$ cat src/rtl/nasti_stream_pkg.sv
`default_nettype none
// +----------------------------------------------------------------------+
// | Module   : nasti_stream_pkg                                          |
// | Purpose  : Shared beat layout, write-FSM state encoding and a width  |
// |            helper for the NASTI-stream packet FIFO.                  |
// | Revision : 1.0 - initial release                                     |
// +----------------------------------------------------------------------+
package nasti_stream_pkg;

  localparam int c_id_width   = 1;
  localparam int c_dest_width = 1;
  localparam int c_user_width = 1;
  localparam int c_data_width = 64;
  localparam int c_strb_width = c_data_width / 8;

  // One stored beat, in the same field order the FIFO packs into its RAM.
  typedef struct packed {
    logic [c_data_width-1:0] data;
    logic [c_strb_width-1:0] strb;
    logic [c_strb_width-1:0] keep;
    logic                    last;
    logic [c_id_width-1:0]   id;
    logic [c_dest_width-1:0] dest;
    logic [c_user_width-1:0] user;
  } nasti_stream_beat_t;

  typedef enum logic [1:0] {
    IDLE = 2'd0,
    FILL = 2'd1,
    CUT  = 2'd2
  } pkt_fifo_state_e;

  // Bits needed to hold one beat for an arbitrary lane configuration.
  function automatic int beat_width(input int data_w, input int id_w,
                                    input int dest_w, input int user_w);
    return data_w + 2 * (data_w / 8) + 1 + id_w + dest_w + user_w;
  endfunction

endpackage
`default_nettype wire

$ cat src/rtl/nasti_stream_channel.sv
`default_nettype none
// +----------------------------------------------------------------------+
// | Module   : nasti_stream_channel                                      |
// | Purpose  : One NASTI-stream lane (valid/ready plus payload fields).  |
// | Revision : 1.0 - initial release                                     |
// +----------------------------------------------------------------------+
interface nasti_stream_channel #(
  parameter int ID_WIDTH   = 1,
  parameter int DEST_WIDTH = 1,
  parameter int USER_WIDTH = 1,
  parameter int DATA_WIDTH = 64
);
  logic                    t_valid;
  logic                    t_ready;
  logic [DATA_WIDTH-1:0]   t_data;
  logic [DATA_WIDTH/8-1:0] t_strb;
  logic [DATA_WIDTH/8-1:0] t_keep;
  logic                    t_last;
  logic [ID_WIDTH-1:0]     t_id;
  logic [DEST_WIDTH-1:0]   t_dest;
  logic [USER_WIDTH-1:0]   t_user;

  modport master (output t_valid, t_data, t_strb, t_keep, t_last, t_id, t_dest, t_user,
                  input  t_ready);
  modport slave  (input  t_valid, t_data, t_strb, t_keep, t_last, t_id, t_dest, t_user,
                  output t_ready);
endinterface
`default_nettype wire

$ cat src/rtl/nasti_stream_pkt_fifo_ram.sv
`default_nettype none
// +----------------------------------------------------------------------+
// | Module   : nasti_stream_pkt_fifo_ram                                 |
// | Purpose  : 1-write / 1-asynchronous-read beat array backing the      |
// |            packet FIFO; isolated so it can be mapped to distributed  |
// |            or block RAM without touching the pointer logic.          |
// | Revision : 1.0 - initial release                                     |
// +----------------------------------------------------------------------+
module nasti_stream_pkt_fifo_ram #(
  parameter int DEPTH = 16,
  parameter int WIDTH = 8
) (
  input  logic                     clk,
  input  logic                     i_we,
  input  logic [$clog2(DEPTH)-1:0] i_waddr,
  input  logic [WIDTH-1:0]         i_wdata,
  input  logic [$clog2(DEPTH)-1:0] i_raddr,
  output logic [WIDTH-1:0]         o_rdata
);

  logic [WIDTH-1:0] r_mem [DEPTH];

  // Write port; contents are never reset, readers gate them with valid.
  always_ff @(posedge clk) begin
    if (i_we) r_mem[i_waddr] <= i_wdata;
  end

  assign o_rdata = r_mem[i_raddr];

endmodule
`default_nettype wire

$ cat src/rtl/nasti_stream_pkt_fifo.sv
`default_nettype none
// +----------------------------------------------------------------------+
// | Module   : nasti_stream_pkt_fifo                                     |
// | Purpose  : Store-and-forward packet FIFO for one NASTI-stream lane.  |
// |            Beats are held until t_last, then released back-to-back.  |
// |            Packets larger than the buffer fall back to cut-through.  |
// |            Define NASTI_STREAM_PKT_FIFO_DROP_EN to discard packets   |
// |            whose last beat carries t_user[0]=1 and count them on     |
// |            drop_count.                                               |
// | Revision : 1.0 - initial release                                     |
// +----------------------------------------------------------------------+
module nasti_stream_pkt_fifo
  import nasti_stream_pkg::*;
#(
  parameter int DEPTH      = 16,
  parameter int ID_WIDTH   = 1,
  parameter int DEST_WIDTH = 1,
  parameter int USER_WIDTH = 1,
  parameter int DATA_WIDTH = 64
) (
  input  logic                     aclk,
  input  logic                     areset,
  nasti_stream_channel.slave       src,
  nasti_stream_channel.master      dest,
  output logic [$clog2(DEPTH):0]   pkt_count
`ifdef NASTI_STREAM_PKT_FIFO_DROP_EN
  ,
  output logic [15:0]              drop_count
`endif
);

  localparam int c_aw     = $clog2(DEPTH);
  localparam int c_strb_w = DATA_WIDTH / 8;
  localparam int c_beat_w = beat_width(DATA_WIDTH, ID_WIDTH, DEST_WIDTH, USER_WIDTH);
  localparam logic [c_aw:0] c_depth = DEPTH[c_aw:0];

  // Pointers carry one extra wrap bit so full and empty are distinguishable.
  logic [c_aw:0]   r_wr_ptr, r_cm_ptr, r_rd_ptr;
  logic [c_aw:0]   r_pkt_count;
  pkt_fifo_state_e r_state;
  logic            r_cut;

  logic w_full, w_wr_en, w_rd_en, w_valid;
  logic w_commit, w_drop, w_enter_cut, w_cut_wr;

  logic [c_beat_w-1:0]   w_wdata, w_rdata;
  logic [DATA_WIDTH-1:0] w_rd_data;
  logic [c_strb_w-1:0]   w_rd_strb, w_rd_keep;
  logic                  w_rd_last;
  logic [ID_WIDTH-1:0]   w_rd_id;
  logic [DEST_WIDTH-1:0] w_rd_dest;
  logic [USER_WIDTH-1:0] w_rd_user;

  assign w_full      = (r_wr_ptr - r_rd_ptr) == c_depth;
  assign src.t_ready = !w_full;
  assign w_wr_en     = src.t_valid && !w_full;

  // Committed beats are readable; while cutting through, everything written is.
  assign w_valid = (r_rd_ptr != r_cm_ptr) || (r_cut && (r_rd_ptr != r_wr_ptr));
  assign w_rd_en = w_valid && dest.t_ready;

  assign w_cut_wr    = w_wr_en && (r_state == CUT);
  // An open packet that alone fills the buffer can never commit: stream it.
  assign w_enter_cut = (r_state == FILL) && w_full && (r_pkt_count == '0);

`ifdef NASTI_STREAM_PKT_FIFO_DROP_EN
  assign w_drop = w_wr_en && src.t_last && src.t_user[0] && (r_state != CUT);
`else
  assign w_drop = 1'b0;
`endif
  assign w_commit = w_wr_en && src.t_last && !w_drop;

  assign w_wdata = {src.t_data, src.t_strb, src.t_keep, src.t_last,
                    src.t_id, src.t_dest, src.t_user};

  nasti_stream_pkt_fifo_ram #(
    .DEPTH (DEPTH),
    .WIDTH (c_beat_w)
  ) u_ram (
    .clk     (aclk),
    .i_we    (w_wr_en),
    .i_waddr (r_wr_ptr[c_aw-1:0]),
    .i_wdata (w_wdata),
    .i_raddr (r_rd_ptr[c_aw-1:0]),
    .o_rdata (w_rdata)
  );

  assign {w_rd_data, w_rd_strb, w_rd_keep, w_rd_last,
          w_rd_id, w_rd_dest, w_rd_user} = w_rdata;

  // Payload is zeroed whenever nothing is presented so stale RAM never leaks.
  assign dest.t_valid = w_valid;
  assign dest.t_data  = w_valid ? w_rd_data : '0;
  assign dest.t_strb  = w_valid ? w_rd_strb : '0;
  assign dest.t_keep  = w_valid ? w_rd_keep : '0;
  assign dest.t_last  = w_valid && w_rd_last;
  assign dest.t_id    = w_valid ? w_rd_id   : '0;
  assign dest.t_dest  = w_valid ? w_rd_dest : '0;
  assign dest.t_user  = w_valid ? w_rd_user : '0;

  // Pointer and packet-count bookkeeping.
  always_ff @(posedge aclk) begin
    if (areset) begin
      r_wr_ptr    <= '0;
      r_cm_ptr    <= '0;
      r_rd_ptr    <= '0;
      r_pkt_count <= '0;
    end else begin
      if (w_drop)       r_wr_ptr <= r_cm_ptr;
      else if (w_wr_en) r_wr_ptr <= r_wr_ptr + 1'b1;

      // Entering cut-through releases the beats already buffered.
      if (w_commit || w_cut_wr) r_cm_ptr <= r_wr_ptr + 1'b1;
      else if (w_enter_cut)     r_cm_ptr <= r_wr_ptr;

      if (w_rd_en) r_rd_ptr <= r_rd_ptr + 1'b1;

      case ({w_commit, w_rd_en && w_rd_last})
        2'b10:   r_pkt_count <= r_pkt_count + 1'b1;
        2'b01:   r_pkt_count <= r_pkt_count - 1'b1;
        default: r_pkt_count <= r_pkt_count;
      endcase
    end
  end

  // Write-side packet state machine; cut is its registered output.
  always_ff @(posedge aclk) begin
    if (areset) begin
      r_state <= IDLE;
      r_cut   <= 1'b0;
    end else begin
      case (r_state)
        IDLE: if (w_wr_en && !src.t_last) r_state <= FILL;
        FILL: begin
          if (w_wr_en && src.t_last) begin
            r_state <= IDLE;
          end else if (w_enter_cut) begin
            r_state <= CUT;
            r_cut   <= 1'b1;
          end
        end
        CUT: begin
          if (w_wr_en && src.t_last) begin
            r_state <= IDLE;
            r_cut   <= 1'b0;
          end
        end
        default: begin
          r_state <= IDLE;
          r_cut   <= 1'b0;
        end
      endcase
    end
  end

  assign pkt_count = r_pkt_count;

`ifdef NASTI_STREAM_PKT_FIFO_DROP_EN
  logic [15:0] r_drop_count;

  // Saturating count of discarded packets.
  always_ff @(posedge aclk) begin
    if (areset)                                r_drop_count <= '0;
    else if (w_drop && r_drop_count != 16'hFFFF) r_drop_count <= r_drop_count + 1'b1;
  end

  assign drop_count = r_drop_count;
`endif

endmodule
`default_nettype wire

$ cat src/flat_wrapper.sv
// flat-port wrapper written by rule: the top's interface ports become plain ports
module nasti_stream_pkt_fifo_flat import nasti_stream_pkg::*;
#(
  parameter int DEPTH      = 16,
  parameter int ID_WIDTH   = 1,
  parameter int DEST_WIDTH = 1,
  parameter int USER_WIDTH = 1,
  parameter int DATA_WIDTH = 64
)
  (aclk, areset, pkt_count, src_t_valid, src_t_data, src_t_strb, src_t_keep, src_t_last, src_t_id, src_t_dest, src_t_user, src_t_ready, dest_t_valid, dest_t_data, dest_t_strb, dest_t_keep, dest_t_last, dest_t_id, dest_t_dest, dest_t_user, dest_t_ready);
  nasti_stream_channel #(.ID_WIDTH(ID_WIDTH), .DEST_WIDTH(DEST_WIDTH), .USER_WIDTH(USER_WIDTH), .DATA_WIDTH(DATA_WIDTH)) src_i ();
  nasti_stream_channel #(.ID_WIDTH(ID_WIDTH), .DEST_WIDTH(DEST_WIDTH), .USER_WIDTH(USER_WIDTH), .DATA_WIDTH(DATA_WIDTH)) dest_i ();
  input  logic aclk;
  input  logic areset;
  output logic [$clog2(DEPTH):0] pkt_count;
  input wire logic [$bits(src_i.t_valid)-1:0] src_t_valid;
  input wire logic [$bits(src_i.t_data)-1:0] src_t_data;
  input wire logic [$bits(src_i.t_strb)-1:0] src_t_strb;
  input wire logic [$bits(src_i.t_keep)-1:0] src_t_keep;
  input wire logic [$bits(src_i.t_last)-1:0] src_t_last;
  input wire logic [$bits(src_i.t_id)-1:0] src_t_id;
  input wire logic [$bits(src_i.t_dest)-1:0] src_t_dest;
  input wire logic [$bits(src_i.t_user)-1:0] src_t_user;
  output wire logic [$bits(src_i.t_ready)-1:0] src_t_ready;
  output wire logic [$bits(dest_i.t_valid)-1:0] dest_t_valid;
  output wire logic [$bits(dest_i.t_data)-1:0] dest_t_data;
  output wire logic [$bits(dest_i.t_strb)-1:0] dest_t_strb;
  output wire logic [$bits(dest_i.t_keep)-1:0] dest_t_keep;
  output wire logic [$bits(dest_i.t_last)-1:0] dest_t_last;
  output wire logic [$bits(dest_i.t_id)-1:0] dest_t_id;
  output wire logic [$bits(dest_i.t_dest)-1:0] dest_t_dest;
  output wire logic [$bits(dest_i.t_user)-1:0] dest_t_user;
  input wire logic [$bits(dest_i.t_ready)-1:0] dest_t_ready;
  assign src_i.t_valid = src_t_valid;
  assign src_i.t_data = src_t_data;
  assign src_i.t_strb = src_t_strb;
  assign src_i.t_keep = src_t_keep;
  assign src_i.t_last = src_t_last;
  assign src_i.t_id = src_t_id;
  assign src_i.t_dest = src_t_dest;
  assign src_i.t_user = src_t_user;
  assign src_t_ready = src_i.t_ready;
  assign dest_t_valid = dest_i.t_valid;
  assign dest_t_data = dest_i.t_data;
  assign dest_t_strb = dest_i.t_strb;
  assign dest_t_keep = dest_i.t_keep;
  assign dest_t_last = dest_i.t_last;
  assign dest_t_id = dest_i.t_id;
  assign dest_t_dest = dest_i.t_dest;
  assign dest_t_user = dest_i.t_user;
  assign dest_i.t_ready = dest_t_ready;
  nasti_stream_pkt_fifo #(.DEPTH(DEPTH), .ID_WIDTH(ID_WIDTH), .DEST_WIDTH(DEST_WIDTH), .USER_WIDTH(USER_WIDTH), .DATA_WIDTH(DATA_WIDTH)) u_core (.aclk(aclk), .areset(areset), .src(src_i), .dest(dest_i), .pkt_count(pkt_count));
endmodule
$ cat config.mk
export PLATFORM = ihp-sg13g2
export DESIGN_NAME = nasti_stream_pkt_fifo_flat
export DESIGN_NICKNAME = d
export VERILOG_FILES = /design/src/rtl/nasti_stream_pkg.sv /design/src/rtl/nasti_stream_channel.sv /design/src/rtl/nasti_stream_pkt_fifo_ram.sv /design/src/rtl/nasti_stream_pkt_fifo.sv /design/src/flat_wrapper.sv
export SDC_FILE = /design/constraint.sdc
export NUM_CORES = 1
export LEC_CHECK = 0
export BUFFER_PORTS_ARGS = -buffer_cell sg13g2_buf_4
export CORE_MARGIN = 25
export CORE_UTILIZATION = 45
export CTS_CLUSTER_SIZE = 7
export DETAILED_ROUTE_END_ITERATION = 16
export PLACE_DENSITY = 0.72
export SLEW_MARGIN = 10
export SYNTH_ARGS = -nofsm -noshare
export SYNTH_HDL_FRONTEND = slang
export SYNTH_HIERARCHICAL = 1
export SYNTH_SLANG_ARGS = --single-unit
$ cat constraint.sdc
create_clock -name aclk -period 3.75 [get_ports aclk]
set_input_delay 0.375 -clock aclk [delete_from_list [all_inputs] [get_ports aclk]]
set_output_delay 0.375 -clock aclk [all_outputs]
set_load 0.01 [all_outputs]
==> metrics.md, run 1 <==
| Metric | Value |
|---|---|
| Gr ovfl total | 0 |
| Hpwl dp | 157,000 um |
| GR Util Metal3 | 14.7% |
| Internal power | 0.0366 W |
| Largest net degree at the start of global routing | 17 |
| # port buffers | 178 |
| Clock Sinks | 1,367 |
| Post-Layout Cell Count | 5,960 |
| Combinational Power Share | 14.2% |
| Critical path's top delay family | buffers and inverters |
| Slew margin rel. | 66.9% |
| Outcome | finished, violations left |
| Critical Path Stages | 10 |
| Clock Latency Late Sink | 440 ps |
| Pwr Total | 0.0448 W |
| Top-count cell post-synth | dfrbpq_1 |
| IO Pins | 179 |
| Die ar. | 0.315 sq mm |
| 1st-pass router iterations | 4 |
| Nets | 6,045 |
| Die height | 561 um |
| Failing checks | fanout limit |
| CP max stage delay | 410 ps |
| Slew @ Worst Pin | 829 ps |
| Initial Utilization | 45.5% |
| Sw Pwr | 0.00818 W |
| Clock Root Buffer | buf_16 |
| Syn Area/Cell | 29.2 sq um |
| CP max-delay cell | buf_1 |
| CP Launch Type | flip-flop |
| RSZ-0062 raised after global routing | false |
| Metal2 Use GR | 20.0% |
| Hold path cells | 2 |
| Worst VDD drop | 5230 uV |
| Post-synth top area cell | dfrbpq_1 |
| Metal4 usage | 0.0118% |
| Min Tclk post-route | 3440 ps |
| Share of cells above drive strength 1 | 8.91% |
| First-pass GRT wire length | 315,000 um |
| Routed len/inst | 35.7 um |
| N_diodes | 0 |
| Crit Path Category | reg2out |
| Setup TNS | 0 ps |
| Busiest grt layer | Metal2 |
| Final Max Tran Viols | 0 |
| CP Cell Sequence | buf_1 -> buf_2 -> buf_1 -> buf_1 -> buf_1 -> mux4_1 -> a22oi_1 -> nand2_1 -> and2_1 -> buf_4 |
| Initial antenna violation count | 0 |
| Synthesis-to-layout area growth | 17.3% |
| Synth top area share | 57.0% |
| Pwr/cell area | 325 mW/mm^2 |
| Gpl congestion | 0.468 |
| Number of synthesized register bits | 1,367 |
| Hold Path Class | in2reg |
| Worst path bufs/invs | 6 |
| TAP cells | 0 |
| Core area | 0.258 sq mm |
| Post-route ant nets | 0 |
| Sequential power share | 53.9% |
| Yosys cell types | 35 |
| FP Rows | 134 |
| CP required | 3380 ps |
| Initial DRC Count | 1,322 |
| Final setup fails | 0 |
| Register Area | 0.0670 sq mm |
| Via count | 35,509 |
| Fin crit share | 91.6% |
| Multi-input gate area in the final layout | 0.0421 sq mm |
| Synthesized instance count | 4,026 |
| CTS tree | built |
| Max cap viols | 0 |
| Seq/Total Area, Yosys | 57.0% |
| Layout fillers | 12,891 |
| Endpoint class of the critical path | output port |
| # DRC | 0 |
| Critical Path AT | 3060 ps |
| Yosys warning count | 5 |
| Syn Std Cell Area | 0.118 sq mm |
| Sw Ratio | 18.3% |
| Vias in the first global route | 39,384 |
| Cells after DPL | 5,696 |
| Most used cell, CP | buf_1 |
| Reg2Reg Depth | 11 |
| Clk pwr share | 31.9% |
| # H-tree levels | 5 |
| Global Route Usage Sum | 8.58% |
| Fmax | 291 MHz |
| Worst Skew | 27.3 ps |
| Final Hold Viols | 0 |
| CTS clk-pin slew, worst paths | 20 ps |
| Leak pwr | 8560 nW |
| Crit path max fanout | 8 |
| Worst hold slack | 137 ps |
| Synth top area cells | dfrbpq_1 (57%), mux2_1 (21%), mux4_1 (11%), buf_16 (3.1%), buf_8 (1.7%) |
| Max-fanout violation count | 1 |
| Final WL | 213,000 um |
| Total CTS buffers | 245 |
| Commonest cells post-synth | dfrbpq_1 (1,367), mux2_1 (1,345), mux4_1 (336) |
| Most common flop cell mapped by yosys | dfrbpq_1 |
| CTS max path bufs | 4 |
| Vias per cell | 5.96 |
| Die Width | 561 um |
## metal layers
layer	share of wire, %	wire length (um)
Metal4	0.60	1270
Metal2	53	112000
Metal5	0	0
Metal3	47	98900
## through the flow
stage | setup slack [ps] | cell area (sq um) | utilization [%]
after global routing | 17.7 | 138000 | 53.3
after CTS | 173 | 138000 | 53.3
after detailed placement | 731 | 126000 | 48.9
final | 314 | 138000 | 53.3
after floorplan | 1980 | 127000 | -
after global placement | 714 | 126000 | 48.9
## state kept, by name, summed over array words and instances (netlist names)
register and flops:
u_core/r_cut 1, u_core/r_wr_ptr 5, u_core/u_ram/r_mem 1344, u_core/r_state 2, u_core/r_cm_ptr 5, u_core/pkt_count 5
u_core/r_rd_ptr 5
## worst register-to-register path, stage by stage (launching register included)
cell and delay, ps:
dfrbpq_1 240, buf_2 170, nor2b_1 80, a21oi_1 110
a21o_1 160, a21o_1 190, inv_1 190, nand3_1 220
nor2_1 680, buf_4 330, buf_1 230, mux2_1 210
## logic make-up (layout without fill, tap and decap cells)
group / Yosys count / after routing / share of synthesized area, %
muxes: 1681 / 1681 / 31.7
DFF: 1367 / 1367 / 57.0
and+or+nand+nor: 271 / 271 / 1.99
xor gates and xnor gates: 26 / 26 / 0.321
AOI/OAI and AO/OA: 203 / 203 / 1.86
other: 2 / 1367 / 0.0123
buffers and inverters: 476 / 1045 / 7.18
## power groups by stage
stage               clock network [W]  logic (W)  registers (W)
finish                         0.0143    0.00636         0.0241
global route                   0.0149    0.00698         0.0243
CTS                            0.0143    0.00649         0.0241
detailed placement                  0    0.00642         0.0243
global placement                    0    0.00637         0.0242
floorplan                           0    0.00468         0.0239
## timing repair
item | CTS | global route
setup buffers | 0 | 0
endpoints found under the hold margin | 3 | 14
hold buffers | 2 | 12
resized for setup | 0 | 0
## cell usage in the layout, fill, tap and decap left out, types with 65 or more instances in the layout
| cell | Yosys | final |
|---|---|---|
| nand2_1 | 96 | 96 |
| and2_1 | 93 | 93 |
| dfrbpq_1 | 1367 | 1367 |
| buf_4 | 55 | 193 |
| mux4_1 | 336 | 336 |
| buf_16 | 80 | 250 |
| buf_1 | 183 | 513 |
| buf_2 | 68 | 65 |
| tiehi | 2 | 1367 |
| a22oi_1 | 175 | 175 |
| mux2_1 | 1345 | 1345 |
## final cells by class
cell class | count | share of cell area [%]
inverter | 3 | 0.0118
multi-input combinational | 2181 | 30.5
timing repair buffer | 792 | 5.45
clock buffer | 250 | 8.23
sequential | 1367 | 48.6
tie | 1367 | 7.20
## worst paths after layout
kind | start | slack (ps) | to
setup / recovery | u_core/r_rd_ptr[2] | 310 | dest_t_data[50]
hold / removal | src_t_data[0] | 140 | u_core/u_ram/r_mem[13][20]
setup reg to reg | u_core/r_rd_ptr[2] | 790 | u_core/u_ram/r_mem[11][46]
hold reg to reg | u_core/u_ram/r_mem[8][39] | 310 | u_core/u_ram/r_mem[8][39]
No activity file was read; power rests on OpenSTA's default activity.
==> run 2: changes to the inputs <==
==> constraint.sdc (replaced) <==
create_clock -name aclk -period 3.28 [get_ports aclk]
set_input_delay 0.328 -clock aclk [delete_from_list [all_inputs] [get_ports aclk]]
set_output_delay 0.328 -clock aclk [all_outputs]
set_load 0.01 [all_outputs]
==> run 2 against run 1 <==
The flow still finishes with violations (fanout limit). Register-to-register slack got worse by 310 ps. Sequential share of layout area fell by 0.40 points. Worst setup slack improved by 0.70 ps. Non-clock buffer count rose by 61. Critical path type unchanged. Critical endpoint is now dest_t_strb[0]. Largest power group unchanged.
==> metrics.md, run 2 (synthesis gave the netlist of run 1 again) <==
| Metric | Value |
|---|---|
| Worst Skew | 35.1 ps (+7.79 ps) |
| Max-fanout violation count | 1 (unchanged) |
| First-pass GRT wire length | 320,000 um (+1.8%) |
| Outcome | finished, violations left |
| Initial antenna violation count | 2 (+2) |
| Worst hold slack | 123 ps (-13.8 ps) |
| Sw Ratio | 18.3% (+0.039 points) |
| Via count | 36,052 (+1.5%) |
| Crit path max fanout | 8 (unchanged) |
| # DRC | 0 (unchanged) |
| Die height | 561 um (unchanged) |
| Vias per cell | 5.99 (+0.50%) |
| Initial DRC Count | 1,405 (+6.3%) |
| Min Tclk post-route | 2970 ps |
| # H-tree levels | 5 (unchanged) |
| FP Rows | 134 (unchanged) |
| Clock Latency Late Sink | 460 ps (+20 ps) |
| Clock Root Buffer | buf_16 |
| Pwr Total | 0.0513 W (+15%) |
| Initial Utilization | 45.5% (unchanged) |
| Largest net degree at the start of global routing | 17 (unchanged) |
| Final WL | 218,000 um (+2.3%) |
| Failing checks | fanout limit |
| CTS tree | built |
| Register with the most flip-flops | u_core/u_ram/r_mem |
| CP required | 2950 ps (-430 ps) |
| CTS clk-pin slew, worst paths | 20 ps (about the same) |
| Global Route Usage Sum | 8.76% (+0.19 points) |
| Worst setup path endpoint | dest_t_strb[0] |
| Slew @ Worst Pin | 677 ps (-152 ps) |
| Combinational Power Share | 14.5% (+0.3 points) |
| Setup TNS | 0 ps (unchanged) |
| Hold Path Class | in2reg |
| TAP cells | 0 (unchanged) |
| Critical Path AT | 2640 ps (-420 ps) |
| Final Hold Viols | 0 (unchanged) |
| Fin crit share | 90.4% |
| N_diodes | 0 (unchanged) |
| Total CTS buffers | 245 (unchanged) |
| Crit Path Category | reg2out |
| Layout Utilization | 53.8% (+0.44 points) |
| Synthesis-to-layout area growth | 18.3% |
| Internal power | 0.0419 W (+15%) |
| Most frequent cells in the layout | dfrbpq_1 (1,367), tiehi (1,367), mux2_1 (1,345), buf_1 (472), mux4_1 (336) |
| Routed len/inst | 36.1 um (+1.3%) |
| Endpoint class of the critical path | output port |
| Max cap viols | 0 (unchanged) |
| Terminus of the critical flop-to-flop path | u_core/u_ram/r_mem[7][16] |
| Pwr/cell area | 369 mW/mm^2 (+14%) |
| Reg2Reg Depth | 11 (unchanged) |
| Gr ovfl total | 0 (unchanged) |
| CP Launch Type | flip-flop |
| Final Max Tran Viols | 0 (unchanged) |
| IO Pins | 179 (unchanged) |
| Sequential power share | 53.7% (-0.2 points) |
| Slew margin rel. | 73.0% (+6.1 points) |
| Clk pwr share | 31.8% (about the same) |
| Leak pwr | 8520 nW (-0.50%) |
| Clock Sinks | 1,367 (unchanged) |
| Nets | 6,106 (+1.0%) |
| Worst VDD drop | 10,700 uV (+110%) |
| Core area | 0.258 sq mm (unchanged) |
| Final setup fails | 0 (unchanged) |
| Worst R2R Start | u_core/r_wr_ptr[0] |
| CTS max path bufs | 4 (unchanged) |
| Setup crit start | u_core/r_rd_ptr[0] |
| Post-route ant nets | 0 (unchanged) |
| RSZ-0062 raised after global routing | false |
| Final setup margin | 315 ps (+0.696 ps) |
| Share of cells above drive strength 1 | 9.68% (+0.77 points) |
| Hpwl dp | 158,000 um (+0.90%) |
| Place WS | 464 ps (-267 ps) |
| Max reg flops | 1,344 (unchanged) |
| Fmax | 337 MHz |
| 1st-pass router iterations | 4 (unchanged) |
| # port buffers | 178 (unchanged) |
| Vias in the first global route | 40,138 (+1.9%) |
| R2R Setup Slk | 480 ps (-310 ps) |
| Sw Pwr | 0.00940 W (+15%) |
| Die Width | 561 um (unchanged) |
| Die ar. | 0.315 sq mm (unchanged) |
| Gpl congestion | 0.466 (-0.60%) |
run 2: worst min-delay path by stage:
stage,slack [ps],cells past startpoint,from,to
detailed placement,310,1,u_core/r_state[1],u_core/r_state[0]
global route,10,3,src_t_data[24],u_core/u_ram/r_mem[8][44]
finish,120,2,src_t_data[36],u_core/u_ram/r_mem[5][56]
floorplan,270,1,u_core/r_state[1],u_core/r_state[0]
CTS,0.8,2,src_t_data[36],u_core/u_ram/r_mem[5][56]
global placement,300,1,u_core/r_state[1],u_core/r_state[0]
run 2: repair_timing:
item | CTS | global route
endpoints found under the setup margin | 0 | 33
gates resized for setup | 0 | 24
hold buffers | 48 | 16
endpoints found under the hold margin | 81 | 41
setup buffers | 0 | 0
run 2: cell type report:
type	count	area (sq um)
clock buffers	250	11300
repair buffers	853	8660
multi-input cells	2181	42100
tie cells	1367	9920
fillers	12817	119000
inverters	3	16.3
flip-flops and latches	1367	67000
run 2: power groups by stage:
stage,sequential [W],clock (W),combinational [W]
2_1_floorplan,0.0273,0,0.00534
3_3_place_gp,0.0277,0,0.00738
3_5_place_dp,0.0277,0,0.00745
4_1_cts,0.0276,0.0164,0.00756
5_1_grt,0.0278,0.0170,0.00815
6_report,0.0276,0.0163,0.00742
run 2: worst max-delay path, stage by stage, from the launching register on:
cell	delay [ps]
dfrbpq_1	270
buf_1	250
buf_1	260
buf_1	320
buf_1	240
buf_1	210
mux4_1	180
a22oi_1	130
nand2_1	140
and2_1	110
buf_4	80
run 2: layer usage:
metal / track usage, % / wire length, um / up-vias
Metal1: - / - / 18917
Metal4: 0.0708 / 1740 / 2
Metal5: 0 / 14 / -
Metal3: 14.9 / 101000 / 256
Metal2: 20.6 / 115000 / 16877
run 2: stage by stage:
| step | cell area, sq um | std cells |
|---|---|---|
| global route | 139000 | 6021 |
| detailed placement | 127000 | 5707 |
| floorplan | 127000 | 5391 |
| global placement | 127000 | 5707 |
| CTS | 139000 | 6005 |
| finish | 139000 | 6021 |
==> run 3: changes to the inputs <==
--- a/config.mk
+++ b/config.mk
@@ -6,11 +6,13 @@
 export NUM_CORES = 1
 export LEC_CHECK = 0
 export BUFFER_PORTS_ARGS = -buffer_cell sg13g2_buf_4
+export CELL_PAD_IN_SITES_DETAIL_PLACEMENT = 1
+export CELL_PAD_IN_SITES_GLOBAL_PLACEMENT = 1
 export CORE_MARGIN = 25
 export CORE_UTILIZATION = 45
 export CTS_CLUSTER_SIZE = 7
 export DETAILED_ROUTE_END_ITERATION = 16
-export PLACE_DENSITY = 0.72
+export PLACE_DENSITY = 0.79
 export SLEW_MARGIN = 10
 export SYNTH_ARGS = -nofsm -noshare
 export SYNTH_HDL_FRONTEND = slang
==> run 3 against run 2 <==
The flow still finishes with violations (fanout limit). Cell count down 0.20%. Sequential share of layout area rose by 0.10 points. Register-to-register slack improved by 40 ps. Worst setup slack worse by 28 ps. First-iteration DRC count fell by 2.1%. Fmax is 0.95% lower. Power grew 0.27%. Critical path depth is 1 lower.
==> metrics.md, run 3 (synthesis gave the netlist of run 1 again) <==
| Metric | Value |
|---|---|
| Outcome | finished, violations left |
| Failing checks | fanout limit |
| Worst Skew | 17.3 ps (-17.8 ps) |
| Register with the most flip-flops | u_core/u_ram/r_mem |
| Setup crit start | u_core/r_rd_ptr[2] |
| Hold path cells | 2 (unchanged) |
| Final setup fails | 0 (unchanged) |
| Initial Utilization | 45.5% (unchanged) |
| Min Tclk post-route | 2990 ps (+28.4 ps) |
| Via count | 36,278 (+0.63%) |
| Final Hold Viols | 0 (unchanged) |
| Worst hold endpoint | u_core/u_ram/r_mem[5][57] |
| Routed len/inst | 38.0 um (+5.2%) |
| # port buffers | 178 (unchanged) |
| Share of cells above drive strength 1 | 9.37% (-0.31 points) |
| Largest net degree at the start of global routing | 17 (unchanged) |
| N_diodes | 0 (unchanged) |
| Max-fanout violation count | 1 (unchanged) |
| Fmax | 334 MHz (-0.95%) |
| Post-Layout Cell Count | 6,009 (-0.20%) |
| Worst VDD drop | 6970 uV (-35%) |
| CTS max path bufs | 4 (unchanged) |
| Leak pwr | 7990 nW (-6.2%) |
| Post-route ant nets | 0 (unchanged) |
| Die height | 561 um (unchanged) |
| Final WL | 228,000 um (+5.0%) |
| Layout fillers | 14,656 (+14%) |
| Slew @ Worst Pin | 568 ps (-109 ps) |
| Vias in the first global route | 41,394 (+3.1%) |
| Core area | 0.258 sq mm (unchanged) |
| Die ar. | 0.315 sq mm (unchanged) |
| Max cap viols | 0 (unchanged) |
| Most frequent cells in the layout | dfrbpq_1 (1,367), tiehi (1,367), mux2_1 (1,345), buf_1 (489), mux4_1 (336) |
| Hpwl dp | 166,000 um (+5.0%) |
| First-pass GRT wire length | 339,000 um (+5.7%) |
| Multi-input gate area in the final layout | 0.0421 sq mm (about the same) |
| Pwr Total | 0.0514 W (+0.27%) |
| Crit Path Category | reg2out |
| Total CTS buffers | 245 (unchanged) |
| Cells after DPL | 5,702 (-0.088%) |
| Synthesis-to-layout area growth | 18.0% |
| Setup TNS | 0 ps (unchanged) |
| CP required | 2950 ps (about the same) |
| Initial DRC Count | 1,376 (-2.1%) |
| Nets | 6,094 (-0.20%) |
| # DRC | 0 (unchanged) |
| FP Rows | 134 (unchanged) |
| CTS clk-pin slew, worst paths | 20 ps (about the same) |
| Clock Sinks | 1,367 (unchanged) |
| Clock Latency Late Sink | 450 ps (about the same) |
| Endpoint class of the critical path | output port |
| Worst R2R Start | u_core/r_rd_ptr[2] |
| Max reg flops | 1,344 (unchanged) |
| IO Pins | 179 (unchanged) |
| Terminus of the critical flop-to-flop path | u_core/u_ram/r_mem[2][36] |
| # H-tree levels | 5 (unchanged) |
| HP Start | src_t_data[37] |
| Reg2Reg Depth | 11 (unchanged) |
| Clock Root Buffer | buf_16 |
| CP Launch Type | flip-flop |
| Gpl congestion | 0.467 (+0.28%) |
| Crit path max fanout | 8 (unchanged) |
| Hold Path Class | in2reg |
| RSZ-0062 raised after global routing | false |
| Initial antenna violation count | 1 (-1) |
| Slew margin rel. | 77.4% (+4.4 points) |
| Fin crit share | 91.3% (+0.86 points) |
| Global Route Usage Sum | 9.27% (+0.51 points) |
| Register Area | 0.0670 sq mm (unchanged) |
| Pwr/cell area | 371 mW/mm^2 (+0.49%) |
| 1st-pass router iterations | 5 (+1) |
| TAP cells | 0 (unchanged) |
| Worst hold slack | 100 ps (-22.8 ps) |
| Critical Path AT | 2670 ps (+30 ps) |
| Final Max Tran Viols | 0 (unchanged) |
| R2R Setup Slk | 520 ps (+40 ps) |
| CTS tree | built |
| Vias per cell | 6.04 (+0.83%) |
| Die Width | 561 um (unchanged) |
| Gr ovfl total | 0 (unchanged) |
==> run 3: routing by layer <==
| layer | wire [um] | GRT usage [%] |
|---|---|---|
| Metal2 | 125000 | 22.3 |
| Metal5 | 12 | 0 |
| Metal4 | 1790 | 0.0499 |
| Metal3 | 102000 | 15.3 |
==> run 3: critical path, cell delays in order, from the launching register on <==
cell      delay (ps)
dfrbpq_1         260
buf_1            270
buf_1            280
buf_2            270
buf_1            400
mux4_1           330
a22oi_1          110
nand2_1          110
and2_1           100
buf_4             80
==> run 3: where the power goes <==
part	switching [W]	total [W]	internal, W
Combinational	0.00320	0.00745	0.00425
Clock	0.00532	0.0164	0.0111
Sequential	0.00105	0.0276	0.0265
Total	0.00957	0.0514	0.0419
==> run 3: cell type report <==
type,count,share of cell area [%]
Clock buffer,250,8.17
Inverter,3,0.0118
Multi-Input combinational cell,2181,30.4
Sequential cell,1367,48.3
Tie cell,1367,7.15
Timing Repair Buffer,841,6.02
==> run 3: how the worst max path moves through the flow <==
stage / to / slack, ps / cells past startpoint
floorplan: u_core/u_ram/r_mem[2][33] / 1510 / 14
global placement: dest_t_data[33] / 550 / 10
detailed placement: u_core/u_ram/r_mem[2][36] / 530 / 11
CTS: dest_t_keep[0] / 30 / 10
global route: dest_t_data[43] / 20 / 10
finish: dest_t_data[28] / 290 / 9
==> run 3: stage by stage <==
step                      utilization [%]  cell area (sq um)  worst slack [ps]
after CTS                            53.6             139000              28.3
after global placement               48.9             126000               548
after floorplan                         -             127000              1510
final                                53.7             139000               286
after global routing                 53.7             139000              19.8
after detailed placement             48.9             126000               530
==> run 3: repair_timing <==
| action | CTS | global route |
|---|---|---|
| endpoints found under the hold margin | 97 | 6 |
| setup buffers | 0 | 0 |
| resized for setup | 2 | 13 |
| hold buffers | 53 | 4 |
| setup endpoints to repair | 2 | 27 |
